## config.mk

```make
export PLATFORM = asap7
export DESIGN_NAME = main
export DESIGN_NICKNAME = d
export VERILOG_FILES = /design/src/rtl/main_pkg.sv /design/src/rtl/spi_frame_engine.sv /design/src/rtl/main.sv
export SDC_FILE = /design/constraint.sdc
export NUM_CORES = 1
export LEC_CHECK = 0
export ABC_AREA = 1
export BUFFER_PORTS_ARGS = -buffer_cell BUFx2_ASAP7_75t_R
export CAP_MARGIN = 25
export CORE_MARGIN = 1.5
export CORE_UTILIZATION = 45
export CORNER = TC
export CTS_CLUSTER_DIAMETER = 5
export DETAILED_ROUTE_END_ITERATION = 6
export GPL_ROUTABILITY_DRIVEN = 0
export PLACE_DENSITY = 0.69
export SLEW_MARGIN = 5
export SYNTH_ARGS = -nofsm -noshare
export SYNTH_HDL_FRONTEND = slang
export SYNTH_HIERARCHICAL = 1
export SYNTH_MINIMUM_KEEP_SIZE = 0
export SYNTH_SLANG_ARGS = --single-unit
```

## constraint.sdc

```tcl
# times in ps, capacitances in fF
create_clock -name clk -period 3400 [get_ports clk]
set_clock_uncertainty 15 [all_clocks]
set_input_delay 680 -clock clk [delete_from_list [all_inputs] [get_ports clk]]
set_output_delay 680 -clock clk [all_outputs]
set_load 1 [all_outputs]
```

## src/rtl/main_pkg.sv

```systemverilog
`default_nettype none
// ============================================================================
// main_pkg : shared frame timing constants, state encoding, RAM defaults
// Revision : 1.0
// ============================================================================
package main_pkg;

    localparam int FRAME_CYCLES = 150;
    localparam int CMD_DEPTH    = 32;
    localparam int FC_W         = 8;
    localparam int IDX_W        = 5;

    // Frame-counter landmarks: first data bit, first sclk-high slot,
    // end of the 16 data bits, chip-select release, last cycle.
    localparam logic [FC_W-1:0] c_fc_bit_first  = 8'd4;
    localparam logic [FC_W-1:0] c_fc_sclk_first = 8'd8;
    localparam logic [FC_W-1:0] c_fc_bits_end   = 8'd132;
    localparam logic [FC_W-1:0] c_fc_cs_high    = 8'd136;
    localparam logic [FC_W-1:0] c_fc_last       = 8'd149;

    typedef enum logic [0:0] {
        ST_IDLE = 1'b0,
        ST_RUN  = 1'b1
    } state_t;

    // Power-up command: register-read of register k.
    function automatic logic [15:0] ram_default(input logic [IDX_W-1:0] k);
        return {2'b11, 6'(k), 8'h00};
    endfunction

endpackage
`default_nettype wire

```

## src/rtl/spi_frame_engine.sv

```systemverilog
`default_nettype none
// ============================================================================
// spi_frame_engine : frame counter, SPI pin generation, MISO shift register
// Revision : 1.0
// ============================================================================
module spi_frame_engine #(
    parameter int FRAME_CYCLES = main_pkg::FRAME_CYCLES
) (
    input  logic        clk,
    input  logic        rst,
    input  logic        clr,
    input  logic        active,
    input  logic [15:0] cmd,
    input  logic        miso,
    output logic        sclk,
    output logic        cs_b,
    output logic        mosi,
    output logic        frame_end,
    output logic [15:0] miso_word
);
    import main_pkg::*;

    localparam logic [FC_W-1:0] c_last_fc = FC_W'(FRAME_CYCLES - 1);

    logic [FC_W-1:0] r_fc;
    logic [15:0]     r_cmd;
    logic [15:0]     r_shift;
    logic [6:0]      w_rel;
    logic            w_in_bits;

    // w_rel[6:3] is the bit number, w_rel[2:0] the slot within the bit.
    assign w_rel     = 7'(r_fc - c_fc_bit_first);
    assign w_in_bits = active && (r_fc >= c_fc_bit_first) && (r_fc < c_fc_bits_end);

    assign frame_end = active && (r_fc == c_last_fc);
    assign cs_b      = !(active && (r_fc < c_fc_cs_high));
    assign sclk      = w_in_bits && w_rel[2];
    assign mosi      = w_in_bits && r_cmd[~w_rel[6:3]];
    assign miso_word = r_shift;

    always_ff @(posedge clk or posedge rst) begin
        if (rst) begin
            r_fc    <= '0;
            r_cmd   <= '0;
            r_shift <= '0;
        end else if (clr) begin
            r_fc    <= '0;
            r_cmd   <= '0;
            r_shift <= '0;
        end else begin
            r_fc <= (active && !frame_end) ? r_fc + 1'b1 : '0;
            // Command is frozen for the frame so RAM writes land on the next one.
            if (active && (r_fc == '0)) begin
                r_cmd <= cmd;
            end
            if (w_in_bits && (w_rel[2:0] == 3'd4)) begin
                r_shift <= {r_shift[14:0], miso};
            end
        end
    end

endmodule
`default_nettype wire

```

## src/rtl/main.sv

```systemverilog
`default_nettype none
// ============================================================================
// main : SPI command sequencer with command RAM and host endpoints
// Revision : 1.0
// ============================================================================
module main #(
    parameter int FRAME_CYCLES = main_pkg::FRAME_CYCLES,
    parameter int CMD_DEPTH    = main_pkg::CMD_DEPTH
) (
    input  logic        clk,
    input  logic        reset,
    input  logic [31:0] ep00wirein,
    input  logic [31:0] ep01wirein,
    input  logic [31:0] ep02wirein,
    input  logic [31:0] ep03wirein,
    input  logic [31:0] ep04wirein,
    input  logic [31:0] ep05wirein,
    input  logic [31:0] ep40trigin,
    input  logic [31:0] ep41trigin,
    output logic [31:0] ep22wireout,
    output logic [31:0] ep24wireout,
    output logic        sclk,
    output logic        cs_b,
    output logic        mosi,
    input  logic        miso
);
    import main_pkg::*;

    state_t           r_state;
    state_t           w_state_next;
    logic [IDX_W-1:0] r_index;
    logic [IDX_W-1:0] r_last_idx;
    logic [IDX_W-1:0] w_index_next;
    logic [15:0]      r_frames;
    logic [15:0]      r_ram [CMD_DEPTH];
    logic [15:0]      w_miso_word;
    logic [31:0]      r_ep24;
    logic             r_stop_pending;
    logic             w_soft, w_start, w_stop, w_one_shot, w_wr;
    logic             w_active, w_frame_end, w_at_last;
    logic             w_unused;

    assign w_soft     = ep00wirein[0];
    assign w_one_shot = ep01wirein[0];
    assign w_wr       = ep40trigin[0];
    assign w_start    = ep41trigin[0];
    assign w_stop     = ep41trigin[2];
    assign w_unused   = ^{ep00wirein[31:1], ep01wirein[31:1], ep02wirein[31:5],
                          ep03wirein[31:16], ep04wirein, ep05wirein[31:5],
                          ep40trigin[31:1], ep41trigin[31:3], ep41trigin[1]};

    assign w_active     = (r_state == ST_RUN);
    assign w_at_last    = (r_index == r_last_idx);
    assign w_index_next = w_at_last ? '0 : r_index + 1'b1;

    assign ep22wireout = {r_frames, 3'b000, r_index, 7'b0000000, w_active};
    assign ep24wireout = r_ep24;

    spi_frame_engine #(
        .FRAME_CYCLES (FRAME_CYCLES)
    ) u_engine (
        .clk       (clk),
        .rst       (reset),
        .clr       (w_soft),
        .active    (w_active),
        .cmd       (r_ram[r_index]),
        .miso      (miso),
        .sclk      (sclk),
        .cs_b      (cs_b),
        .mosi      (mosi),
        .frame_end (w_frame_end),
        .miso_word (w_miso_word)
    );

    always_ff @(posedge clk or posedge reset) begin
        if (reset) begin
            r_state <= ST_IDLE;
        end else if (w_soft) begin
            r_state <= ST_IDLE;
        end else begin
            r_state <= w_state_next;
        end
    end

    // Stop wins over start; a running frame always finishes before IDLE.
    always_comb begin
        w_state_next = r_state;
        case (r_state)
            ST_IDLE: if (w_start && !w_stop) w_state_next = ST_RUN;
            ST_RUN:  if (w_frame_end && (r_stop_pending || w_stop || (w_one_shot && w_at_last)))
                         w_state_next = ST_IDLE;
            default: w_state_next = ST_IDLE;
        endcase
    end

    always_ff @(posedge clk or posedge reset) begin
        if (reset) begin
            r_index        <= '0;
            r_last_idx     <= '0;
            r_frames       <= '0;
            r_ep24         <= '0;
            r_stop_pending <= 1'b0;
        end else if (w_soft) begin
            r_index        <= '0;
            r_last_idx     <= '0;
            r_frames       <= '0;
            r_ep24         <= '0;
            r_stop_pending <= 1'b0;
        end else if (!w_active) begin
            r_stop_pending <= 1'b0;
            if (w_state_next == ST_RUN) begin
                r_index    <= '0;
                r_last_idx <= ep05wirein[IDX_W-1:0];
            end
        end else begin
            if (w_stop) begin
                r_stop_pending <= 1'b1;
            end
            if (w_frame_end) begin
                r_ep24   <= {11'b0, r_index, w_miso_word};
                r_frames <= r_frames + 1'b1;
                r_index  <= w_index_next;
                // Pass length is re-sampled only when a new pass begins.
                if (w_at_last) begin
                    r_last_idx <= ep05wirein[IDX_W-1:0];
                end
            end
        end
    end

    always_ff @(posedge clk or posedge reset) begin
        if (reset) begin
            for (int k = 0; k < CMD_DEPTH; k++) begin
                r_ram[k[IDX_W-1:0]] <= ram_default(k[IDX_W-1:0]);
            end
        end else if (w_soft) begin
            for (int k = 0; k < CMD_DEPTH; k++) begin
                r_ram[k[IDX_W-1:0]] <= ram_default(k[IDX_W-1:0]);
            end
        end else if (w_wr) begin
            r_ram[ep02wirein[IDX_W-1:0]] <= ep03wirein[15:0];
        end
    end

endmodule
`default_nettype wire

```

## asap7_excerpts/config.mk

```make
# Some lines of asap7/config.mk
# The design's config.mk overrides what is set with ?=.
export DONT_USE_CELLS          = *x1p*_ASAP7* *xp*_ASAP7*
export DONT_USE_CELLS          += SDF* ICG*
export IO_PLACER_H             ?= M4
export IO_PLACER_V             ?= M5
export PLACE_DENSITY ?= 0.60
export MIN_ROUTING_LAYER       ?= M2
export MIN_CLK_ROUTING_LAYER   ?= M4
export MAX_ROUTING_LAYER       ?= M7
```

## asap7_excerpts/tech.lef

```lef
# Some lines of asap7/lef/asap7_tech_1x_201209.lef
LAYER M1
  TYPE ROUTING ;
  DIRECTION VERTICAL ;
  PITCH 0.036 ;
  WIDTH 0.018 ;
END M1
LAYER M2
  TYPE ROUTING ;
  DIRECTION HORIZONTAL ;
  WIDTH 0.018 ;
  PITCH 0.045 0.036 ;
END M2
LAYER M3
  TYPE ROUTING ;
  DIRECTION VERTICAL ;
  PITCH 0.036 ;
  WIDTH 0.018 ;
END M3
LAYER M4
  TYPE ROUTING ;
  DIRECTION HORIZONTAL ;
  PITCH 0.048 ;
  WIDTH 0.024 ;
END M4
LAYER M5
  TYPE ROUTING ;
  DIRECTION VERTICAL ;
  PITCH 0.048 ;
  WIDTH 0.024 ;
END M5
LAYER M6
  TYPE ROUTING ;
  DIRECTION HORIZONTAL ;
  PITCH 0.064 ;
  WIDTH 0.032 ;
END M6
LAYER M7
  TYPE ROUTING ;
  DIRECTION VERTICAL ;
  PITCH 0.064 ;
  WIDTH 0.032 ;
  TYPE ROUTING ;
  DIRECTION VERTICAL ;
END M7
# Some lines of asap7/lef/asap7sc7p5t_28_R_1x_220121a.lef
SITE asap7sc7p5t
  CLASS CORE ;
  SIZE 0.054 BY 0.270 ;
END asap7sc7p5t
```

## asap7_excerpts/setRC.tcl

```tcl
# Some lines of asap7/setRC.tcl
# Resistance in kohm and capacitance in fF, per um of wire. Final timing uses extracted values instead.
set_layer_rc -layer M2 -resistance 4.62311E-02 -capacitance 1.84542E-01
set_layer_rc -layer M3 -resistance 3.63251E-02 -capacitance 1.53955E-01
set_layer_rc -layer M4 -resistance 2.03083E-02 -capacitance 1.89434E-01
set_layer_rc -layer M5 -resistance 1.93005E-02 -capacitance 1.71593E-01
set_layer_rc -layer M6 -resistance 1.18619E-02 -capacitance 1.76146E-01
set_layer_rc -layer M7 -resistance 1.25311E-02 -capacitance 1.47030E-01
set_wire_rc -signal -resistance 3.23151E-02 -capacitance 1.73323E-01
set_wire_rc -clock -resistance 5.13971E-02 -capacitance 1.44549E-01
```

## asap7_excerpts/cells.lib

```liberty
/* Parts of the Liberty data used for synthesis and timing (excerpt, values as in the source). It
   holds, for a selection of cell families, the type with the most instances after synthesis. It
   also covers part of the worst setup path after layout. Delay tables are given for some arcs of
   that path, cut to the rows and columns near its slews and loads. Where several tables fit an
   arc's edges, the slowest sets its delay; tables that set no delay on this path are left out. All
   files have the units and conditions of the first. Other cells, attributes and tables are omitted.
   */
/* asap7/lib/NLDM/asap7sc7p5t_AO_RVT_TT_nldm_211120.lib.gz */
library (asap7sc7p5t_AO_RVT_TT_nldm_211120) {
  delay_model : table_lookup;
  capacitive_load_unit (1,ff);
  leakage_power_unit : "1pW";
  time_unit : "1ps";
  voltage_unit : "1V";
  input_threshold_pct_fall : 50;
  input_threshold_pct_rise : 50;
  nom_temperature : 25;
  nom_voltage : 0.7;
  output_threshold_pct_fall : 50;
  output_threshold_pct_rise : 50;
  slew_lower_threshold_pct_fall : 10;
  slew_lower_threshold_pct_rise : 10;
  slew_upper_threshold_pct_fall : 90;
  slew_upper_threshold_pct_rise : 90;
  operating_conditions (PVT_0P7V_25C) {
    process : 1;
    temperature : 25;
    voltage : 0.7;
  }
  lu_table_template (delay_template_7x7_x1) {
    variable_1 : input_net_transition;
    variable_2 : total_output_net_capacitance;
  }
  cell (AOI21x1_ASAP7_75t_R) {
    area : 0.11664;
    leakage_power () {
      value : 126.959;
    }
    pin (Y) {
      direction : output;
      function : "(!A1 * !B) + (!A2 * !B)";
      timing () {
        related_pin : "A1";
        timing_sense : negative_unate;
        timing_type : combinational;
        cell_rise (delay_template_7x7_x1) {
          index_1 ("10, 20, 40");
          index_2 ("0.72, 1.44");
          values ( \
            "11.0027, 13.9756", \
            "13.1862, 16.4899", \
            "16.2676, 20.1967" \
          );
        }
      }
    }
    pin (A1) {
      direction : input;
      capacitance : 1.11252;
    }
    pin (A2) {
      direction : input;
      capacitance : 0.963289;
    }
    pin (B) {
      direction : input;
      capacitance : 1.13437;
    }
  }
}
/* asap7/lib/NLDM/asap7sc7p5t_INVBUF_RVT_TT_nldm_220122.lib.gz */
library (asap7sc7p5t_INVBUF_RVT_TT_nldm_211120) {
  lu_table_template (delay_template_7x7_x1) {
    variable_1 : input_net_transition;
    variable_2 : total_output_net_capacitance;
  }
  cell (BUFx2_ASAP7_75t_R) {
    area : 0.0729;
    pin (Y) {
      direction : output;
      function : "A";
      timing () {
        related_pin : "A";
        timing_sense : positive_unate;
        timing_type : combinational;
        cell_rise (delay_template_7x7_x1) {
          index_1 ("5, 10, 20");
          index_2 ("1.44, 2.88");
          values ( \
            "17.1391, 20.4947", \
            "18.9382, 22.2233", \
            "22.2077, 25.515" \
          );
        }
      }
    }
    pin (A) {
      direction : input;
      capacitance : 0.534279;
    }
  }
  cell (INVx1_ASAP7_75t_R) {
    area : 0.04374;
    leakage_power () {
      value : 51.1588;
    }
    pin (Y) {
      direction : output;
      function : "!A";
    }
    pin (A) {
      direction : input;
      capacitance : 0.619928;
    }
  }
}
/* asap7/lib/NLDM/asap7sc7p5t_SEQ_RVT_TT_nldm_220123.lib */
library (asap7sc7p5t_SEQ_RVT_TT_nldm_220123) {
  lu_table_template (delay_template_7x7) {
    variable_1 : input_net_transition;
    variable_2 : total_output_net_capacitance;
  }
  cell (DFFASRHQNx1_ASAP7_75t_R) {
    area : 0.37908;
    leakage_power () {
      value : 288.555;
    }
    pin (QN) {
      direction : output;
      function : "IQN";
      timing () {
        related_pin : "CLK";
        timing_sense : non_unate;
        timing_type : rising_edge;
        cell_fall (delay_template_7x7) {
          index_1 ("10, 20, 40");
          index_2 ("5.76, 11.52, 23.04");
          values ( \
            "82.3745, 103.994, 142.767", \
            "85.7377, 107.359, 146.133", \
            "91.4094, 113.046, 151.79" \
          );
        }
      }
    }
    pin (CLK) {
      direction : input;
      capacitance : 0.462899;
    }
    pin (D) {
      direction : input;
      capacitance : 0.561679;
    }
    pin (RESETN) {
      direction : input;
      capacitance : 0.73979;
    }
    pin (SETN) {
      direction : input;
      capacitance : 1.07945;
    }
    ff (IQN,IQNN) {
      clear : "!SETN";
      clocked_on : "CLK";
      next_state : "!D";
      preset : "!RESETN";
    }
  }
}
/* asap7/lib/NLDM/asap7sc7p5t_SIMPLE_RVT_TT_nldm_211120.lib.gz */
library (asap7sc7p5t_SIMPLE_RVT_TT_nldm_211120) {
  lu_table_template (delay_template_7x7_x1) {
    variable_1 : input_net_transition;
    variable_2 : total_output_net_capacitance;
  }
  cell (NAND2x1_ASAP7_75t_R) {
    area : 0.08748;
    leakage_power () {
      value : 91.2355;
    }
    pin (Y) {
      direction : output;
      function : "(!A) + (!B)";
    }
    pin (A) {
      direction : input;
      capacitance : 0.990183;
    }
    pin (B) {
      direction : input;
      capacitance : 0.990331;
    }
  }
  cell (NAND2x2_ASAP7_75t_R) {
    area : 0.1458;
    pin (Y) {
      direction : output;
      function : "(!A) + (!B)";
      timing () {
        related_pin : "B";
        timing_sense : negative_unate;
        timing_type : combinational;
        cell_rise (delay_template_7x7_x1) {
          index_1 ("40, 80");
          index_2 ("5.76, 11.52, 23.04");
          values ( \
            "30.0821, 42.0118, 64.8345", \
            "40.9095, 56.0028, 79.8764" \
          );
        }
      }
    }
    pin (A) {
      direction : input;
      capacitance : 1.92205;
    }
    pin (B) {
      direction : input;
      capacitance : 2.03952;
    }
  }
  cell (NOR2x2_ASAP7_75t_R) {
    area : 0.1458;
    pin (Y) {
      direction : output;
      function : "(!A * !B)";
      timing () {
        related_pin : "B";
        timing_sense : negative_unate;
        timing_type : combinational;
        cell_fall (delay_template_7x7_x1) {
          index_1 ("80, 160");
          index_2 ("2.88, 5.76");
          values ( \
            "26.1443, 35.2838", \
            "35.0518, 47.4939" \
          );
        }
      }
    }
    pin (A) {
      direction : input;
      capacitance : 1.93079;
    }
    pin (B) {
      direction : input;
      capacitance : 2.05083;
    }
  }
  cell (XOR2x2_ASAP7_75t_R) {
    area : 0.16038;
    pin (Y) {
      direction : output;
      function : "(A * !B) + (!A * B)";
      timing () {
        related_pin : "A";
        timing_sense : negative_unate;
        timing_type : combinational;
        when : "B";
        cell_rise (delay_template_7x7_x1) {
          index_1 ("20, 40");
          index_2 ("2.88, 5.76, 11.52");
          values ( \
            "40.8184, 47.3287, 59.2474", \
            "46.0374, 52.5525, 64.4496" \
          );
        }
      }
    }
    pin (A) {
      direction : input;
      capacitance : 0.920837;
    }
    pin (B) {
      direction : input;
      capacitance : 0.972031;
    }
  }
}
```

# Word-level counts from Yosys, hierarchy flattened

Index checks and enable logic that the tools add are counted.

Register bits after elaboration: 612
Input port bits: 259
Output and inout port bits: 67
Logic and storage cells: 129

$add $sub $neg: 4
$lt $le $gt $ge: 7
Eq/ne operators: 6
Mux-type cells: 39
Bitwise logic cells: 4
Reduce and logical (&&, ||, !) cells: 28

Operator list:

| cell                                                               | count |
|---|---|
| two-way mux 512 bit                                                | 2 |
| bitwise mux 512 bit                                                | 1 |
| two-way mux 16 bit                                                 | 10 |
| two-way mux 32 bit                                                 | 3 |
| binary-select mux 16 bit (select 5 bit)                            | 1 |
| demux 16 bit (select 5 bit)                                        | 1 |
| two-way mux 5 bit                                                  | 10 |
| adder 16 x 1 -> 16 bit (second input constant)                     | 1 |
| less-than comparator 8 bit (second input constant)                 | 2 |
| two-way mux 8 bit                                                  | 2 |
| logical AND 1 bit                                                  | 13 |
| greater-or-equal comparator 6 bit (second input constant)          | 2 |
| inverter 5 -> 6 bit                                                | 2 |
| nonzero test 2 bit                                                 | 5 |
| adder 8 x 1 -> 8 bit (second input constant)                       | 1 |
| == test 8 bit (second input constant)                              | 1 |
| greater-or-equal comparator 8 x 3 -> 1 bit (second input constant) | 1 |
| zero test 8 bit                                                    | 1 |
| two-way mux 1 bit                                                  | 7 |
| subtractor 7 x 3 -> 7 bit (second input constant)                  | 1 |
| less-than comparator 6 x 1 -> 1 bit (second input constant)        | 1 |
| inequality test 3 x 2 -> 1 bit (second input constant)             | 2 |
| adder 5 x 1 -> 5 bit (second input constant)                       | 1 |
| == test 5 bit                                                      | 1 |
| other kinds (12)                                                   | 16 |

# Depth between registers and ports, before layout

Depth in word-level cells: 9
Mapped depth: 12
Mapped depth without buffers: 12

# Hierarchy

Netlist, hierarchy kept.

Modules (own cells, without submodules):

| module           | instances | cells an instance | area an instance (um^2) | seq. area each (um^2) |
|---|---|---|---|---|
| main             | 1         | 3266              | 468.003                 | 212.664 |
| spi_frame_engine | 1         | 266               | 35.313                  | 15.163 |

# Least setup slack after synthesis

OpenSTA, ideal clock, no wires.

Path kind: reg-to-output
Start point: register u_engine.r_fc[3]
End point: output mosi
Arrival time: 218.1 ps
Required time: 2705.0 ps
Path slack: 2486.9 ps
Cell stages (with the launch flop): 9
Path buffers: 2
Cells stage by stage: DFFASRHQNx1 BUFx6f NAND2x2 BUFx4f XOR2x2 OAI21x1 AOI21x1 OAI21x1 AOI21x1

Cells in the longest elaborated chain, start to end: 5
Elaborated cells on any way between the ends: 9
Classes of those cells: add/sub: 1; order compare: 2; mux: 2; bitwise: 1; reduce/logical: 3

Ends and longest elaborated chain:

| what                                    | line                   | RTL |
|---|---|---|
| start: declaration                      | spi_frame_engine.sv:25 | `logic [FC_W-1:0] r_fc;` |
| start signal: assignment                | spi_frame_engine.sv:51 | `r_fc <= (active && !frame_end) ? r_fc + 1'b1 : '0;` |
| subtractor 7 x 3 -> 7 bit               | spi_frame_engine.sv:32 | `assign w_rel = 7'(r_fc - c_fc_bit_first);` |
| inverter 4 bit                          | spi_frame_engine.sv:38 | `assign mosi = w_in_bits && r_cmd[~w_rel[6:3]];` |
| binary-select mux 1 bit (select 4 bit)  | spi_frame_engine.sv:38 |  |
| two-way mux 1 bit (not written as such) | spi_frame_engine.sv:38 |  |
| logical AND 1 bit (*)                   | spi_frame_engine.sv:38 |  |
| end: declaration                        | main.sv:24             | `output logic mosi,` |

Every way passes the cells marked *; elsewhere a longest branch is shown, timed or not. The select of a mux whose other input is x is not followed.

# Final worst setup path

Start point: register u_engine.r_fc[2]
End point: output mosi

Same word-level chain as after synthesis.

# Use of the excerpt's cells after synthesis

Instances and area:

| cell             | count | area (um^2) |
|---|---|---|
| NAND2x1          | 622   | 54.413 |
| DFFASRHQNx1      | 601   | 227.827 |
| INVx1            | 556   | 24.319 |
| AOI21x1          | 327   | 38.141 |
| BUFx2            | 129   | 9.404 |
| NOR2x2           | 20    | 2.916 |
| NAND2x2          | 15    | 2.187 |
| XOR2x2           | 11    | 1.764 |
| other types (32) | 1251  | 142.345 |
| all cells        | 3532  | 503.316 |

# Slew, load and delay along the final worst setup path

Extracted parasitics: loads include the wires, and delays are computed at the effective capacitance, not at the whole load.

Path kind: reg-to-output
Launch clock arrival: 108.5 ps

Arcs:

| cell        | arc     | edge in and out | input wire delay (ps) | input slew (ps) | fanout | load (fF) | arc delay (ps) | arrival at the output (ps) |
|---|---|---|---|---|---|---|---|---|
| DFFASRHQNx1 | CLK->QN | rise->fall      | 0.0                   | 14.4            | 8      | 8.07      | 91.6           | 200.1 |
| NAND2x2     | B->Y    | fall->rise      | 1.8                   | 75.3            | 11     | 14.31     | 59.0           | 260.9 |
| NOR2x2      | B->Y    | rise->fall      | 1.0                   | 80.7            | 3      | 3.43      | 27.9           | 289.7 |
| XOR2x2      | A->Y    | fall->rise      | 0.2                   | 30.6            | 3      | 3.35      | 44.4           | 334.4 |
| INVx1       | A->Y    | rise->fall      | 0.4                   | 22.0            | 2      | 2.46      | 17.4           | 352.3 |
| AOI21x1     | B->Y    | fall->rise      | 0.2                   | 21.7            | 1      | 1.14      | 17.1           | 369.6 |
| OAI21x1     | A2->Y   | rise->fall      | 0.1                   | 19.5            | 1      | 1.23      | 12.7           | 382.3 |
| AOI21x1     | A1->Y   | fall->rise      | 0.1                   | 14.5            | 1      | 1.22      | 14.1           | 396.6 |
| BUFx2       | A->Y    | rise->rise      | 0.1                   | 19.5            | 1      | 1.76      | 22.6           | 419.3 |

Arrival time: 419.8 ps
Required time: 2705.0 ps
Path slack: 2285.2 ps

==> impl_metrics.toml <==
[sta]
tns_ps = 0
min_period_ps = 1115
max_freq_ghz = 0.8970
slew_violations = 0
slew_headroom_pct = 2.965
tightestPinTransition_ps = 310.5
finalCritPeriodShare_pct = 32.79
setup_viol = 0
rsz0062_at_grt = "no"
hold_viol = 0

[synth]
synth_area_leader_cell = "DFFASRHQNx1"
yosys_most_used_dff = "DFFASRHQNx1"
syn_area_um2 = 503.3
synthCells = 3532
yosys_register_bits = 601
syn_avg_cell_area_um2 = 0.1425
synth.distinct_cells = 40
ys_warn_count = 33
async_reset_ff_share_pct = 100.0
synth_area_leaders = "DFFASRHQNx1, NAND2x1, AOI21x1, AO22x1, OAI21x1"
synth.top_cell.area_share_pct = 45.27
yosysSeqAreaShare_pct = 45.27

[placement]
dp_hpwl_mm = 6.912
port_buffers = 79
placed_cell_area_um2 = 520.6

[floorplanning]
core-area_um2 = 1110
die_width_um = 36.44
die-area_um2 = 1328
fp.dieH_um = 36.44
rows = 123
ioPinCount = 326
start_util_pct = 45.34

[critical_path]
crit_type = "flop to output port"
crit_buf_inv = 2
end_kind = "output port"
cpPeakStageDelay_ps = 92
crit_family = "flip-flops"
r2r-end = "u_engine/r_cmd[13]"
cp_max_fo = 11
slowest_stage = "DFFASRHQNx1"
crit_chain = "NAND2x2 -> NOR2x2 -> XOR2x2 -> INVx1 -> AOI21x1 -> OAI21x1 -> AOI21x1 -> BUFx2"
r2r_start = "r_index[0]"
cp_common_cell = "AOI21x1"
worstPathArrival_ps = 420
crit_required_ps = 2705
cp_num_cells = 8
regToRegSetupSlack_ps = 2790
startpoint_type = "flop"
crit_start = "u_engine/r_fc[2]"
crit_path_end = "mosi"
reg2reg_depth = 11

[layout]
num-fill-cells = 5547
fin_nets = 4318
fin_area_um2 = 560.1
drive_gt1_share_pct = 18.26
area_growth_pct = 11.28
antenna_cells = 0

[global_routing]
grt_max_degree = 134
grt_usage_pct = 10.38
grt_pass1_wl_mm = 17.23
grt_overflow = 0
grt_pass1_vias = 29473

[cts]
ctsLongestPathBuffers = 3
cts_tree = "built"
htree_levels = 3
cts_resized = 0
cts_buffers = 90
holdBufCountCts = 0
clock_sinks = 601
cts_setup_buffers = 0
root_buffer = "BUFx8"
clkLatencyLatePin_ps = 109
cts.clk_slew.worst_paths_ps = 14

[power]
p_leak_nw = 401.9
powerDensity_nw_per_um2 = 959.5
peakVddDrop_uv = 526.8

[routing]
routed_via_density = 7.588
drt_wl_total_mm = 11.53
vias = 33707
route.detailed.drc = 0
drtAntennaViolNets = 0
wl_m4_mm = 1.254
wl_m3_mm = 5.623
wl_per_cell_um = 2.595
dr.first_iter.drc_count = 704
firstDrtPassIters = 4
m2_length_mm = 4.359

[hold_path]
hold-path-cell-count = 2
hp-class = "flop to flop"

[status]
status = "completed"

[flow_run]
maxCapViolations = 0
## layout make-up
cell class | instances | area (um2) | share of cell area, %
Multi-Input combinational cell | 2072 | 222.5 | 39.73
Inverter | 567 | 25.24 | 4.506
Clock buffer | 113 | 31.41 | 5.607
Sequential cell | 601 | 227.8 | 40.68
Tie cell | 622 | 27.21 | 4.857
Timing Repair Buffer | 105 | 9.215 | 1.645
Tap cell | 308 | 8.981 | 1.603
Clock inverter | 54 | 7.698 | 1.374
## cells in the mapped netlist, types with 3 or more instances
master,n
NAND2x1,622
DFFASRHQNx1,601
INVx1,556
AOI21x1,327
AO22x1,274
OAI21x1,211
OA21x2,159
BUFx2,129
AO22x2,115
BUFx3,94
NOR2x1,89
AND2x2,68
OR2x2,64
AND3x1,37
AO21x1,28
BUFx6f,25
NOR2x2,20
NAND2x2,15
BUFx12f,13
BUFx5,11
XOR2x2,11
BUFx4,10
INVx2,8
BUFx4f,7
AND2x4,6
AND3x2,4
NOR3x1,4
XNOR2x2,4
OR3x1,3
## layout by cell type (no fill, tap or decap), drive strengths merged
cell type / Yosys / final
AND2: 74 / 74
AND3: 43 / 43
AO21: 29 / 29
AO22: 389 / 389
AOI21: 327 / 327
AOI211: 2 / 2
BUF: 289 / 218
CKINVDC: 0 / 10
DFFASRHQN: 601 / 601
INV: 567 / 611
NAND2: 637 / 637
NAND3: 2 / 2
NOR2: 109 / 109
NOR3: 4 / 4
OA21: 159 / 159
OA211: 2 / 2
OAI21: 211 / 211
OR2: 64 / 64
OR3: 3 / 3
OR5: 1 / 1
TIEHI: 2 / 601
TIELO: 1 / 21
XNOR2: 4 / 4
XOR2: 12 / 12
## tightest hold or removal path: stages (launching register included)
cell and delay, ps:
DFFASRHQNx1 52, INVx1 10, AO22x1 19
## where the power goes
| part | total (mW) | internal [mW] | switching [mW] |
|---|---|---|---|
| combinational | 0.0757 | 0.0209 | 0.0545 |
| clock | 0.319 | 0.203 | 0.117 |
| sequential | 0.142 | 0.138 | 0.00378 |
## sequential cells by signal (all words and copies together), names as in the netlist
register	count
ep24wireout	21
r_frames	16
r_index	5
r_last_idx	5
r_ram	512
r_state	1
r_stop_pending	1
u_engine/miso_word	16
u_engine/r_cmd	16
u_engine/r_fc	8
## through the flow
step / util [%] / setup slack, ps / std cells / power (mW) / hold WS [ps]
after floorplan: - / 333.2 / 4151 / 0.2181 / 51.95
after global placement: 46.89 / 2301 / 4274 / 0.2190 / 53.28
after detailed placement: 46.89 / 2298 / 4274 / 0.2195 / 53.41
after CTS: 50.42 / 2279 / 4441 / 0.5380 / 53.12
after global routing: 50.46 / 2267 / 4442 / 0.5510 / 53.75
final: 50.46 / 2285 / 4442 / 0.5374 / 52.76
## cells by family after synthesis
family | count (synthesis) | share of synthesized area, %
compound gates | 1119 | 26.79
flops | 601 | 45.27
buf+inv | 856 | 10.50
other cells | 3 | 0.02607
xor+xnor | 16 | 0.5127
simple gates | 937 | 16.91
## worst min path at each step
stage	slack, ps	end	from
detailed placement	53	ep24wireout[7]	ep24wireout[7]
global route	54	ep24wireout[10]	ep24wireout[10]
CTS	53	ep24wireout[10]	ep24wireout[10]
floorplan	52	r_ram[16]	r_ram[16]
finish	53	ep24wireout[18]	ep24wireout[18]
global placement	53	ep24wireout[13]	ep24wireout[13]
## metal layers
metal,up-vias,share of wire (%),global-route usage [%]
M1,11807,-,-
M2,19455,38,25.52
M3,2219,49,20.98
M4,222,11,2.335
M5,4,2.5,1.996
M6,0,0.017,0
M7,-,0,0
Power figures use the tool's default switching activity.
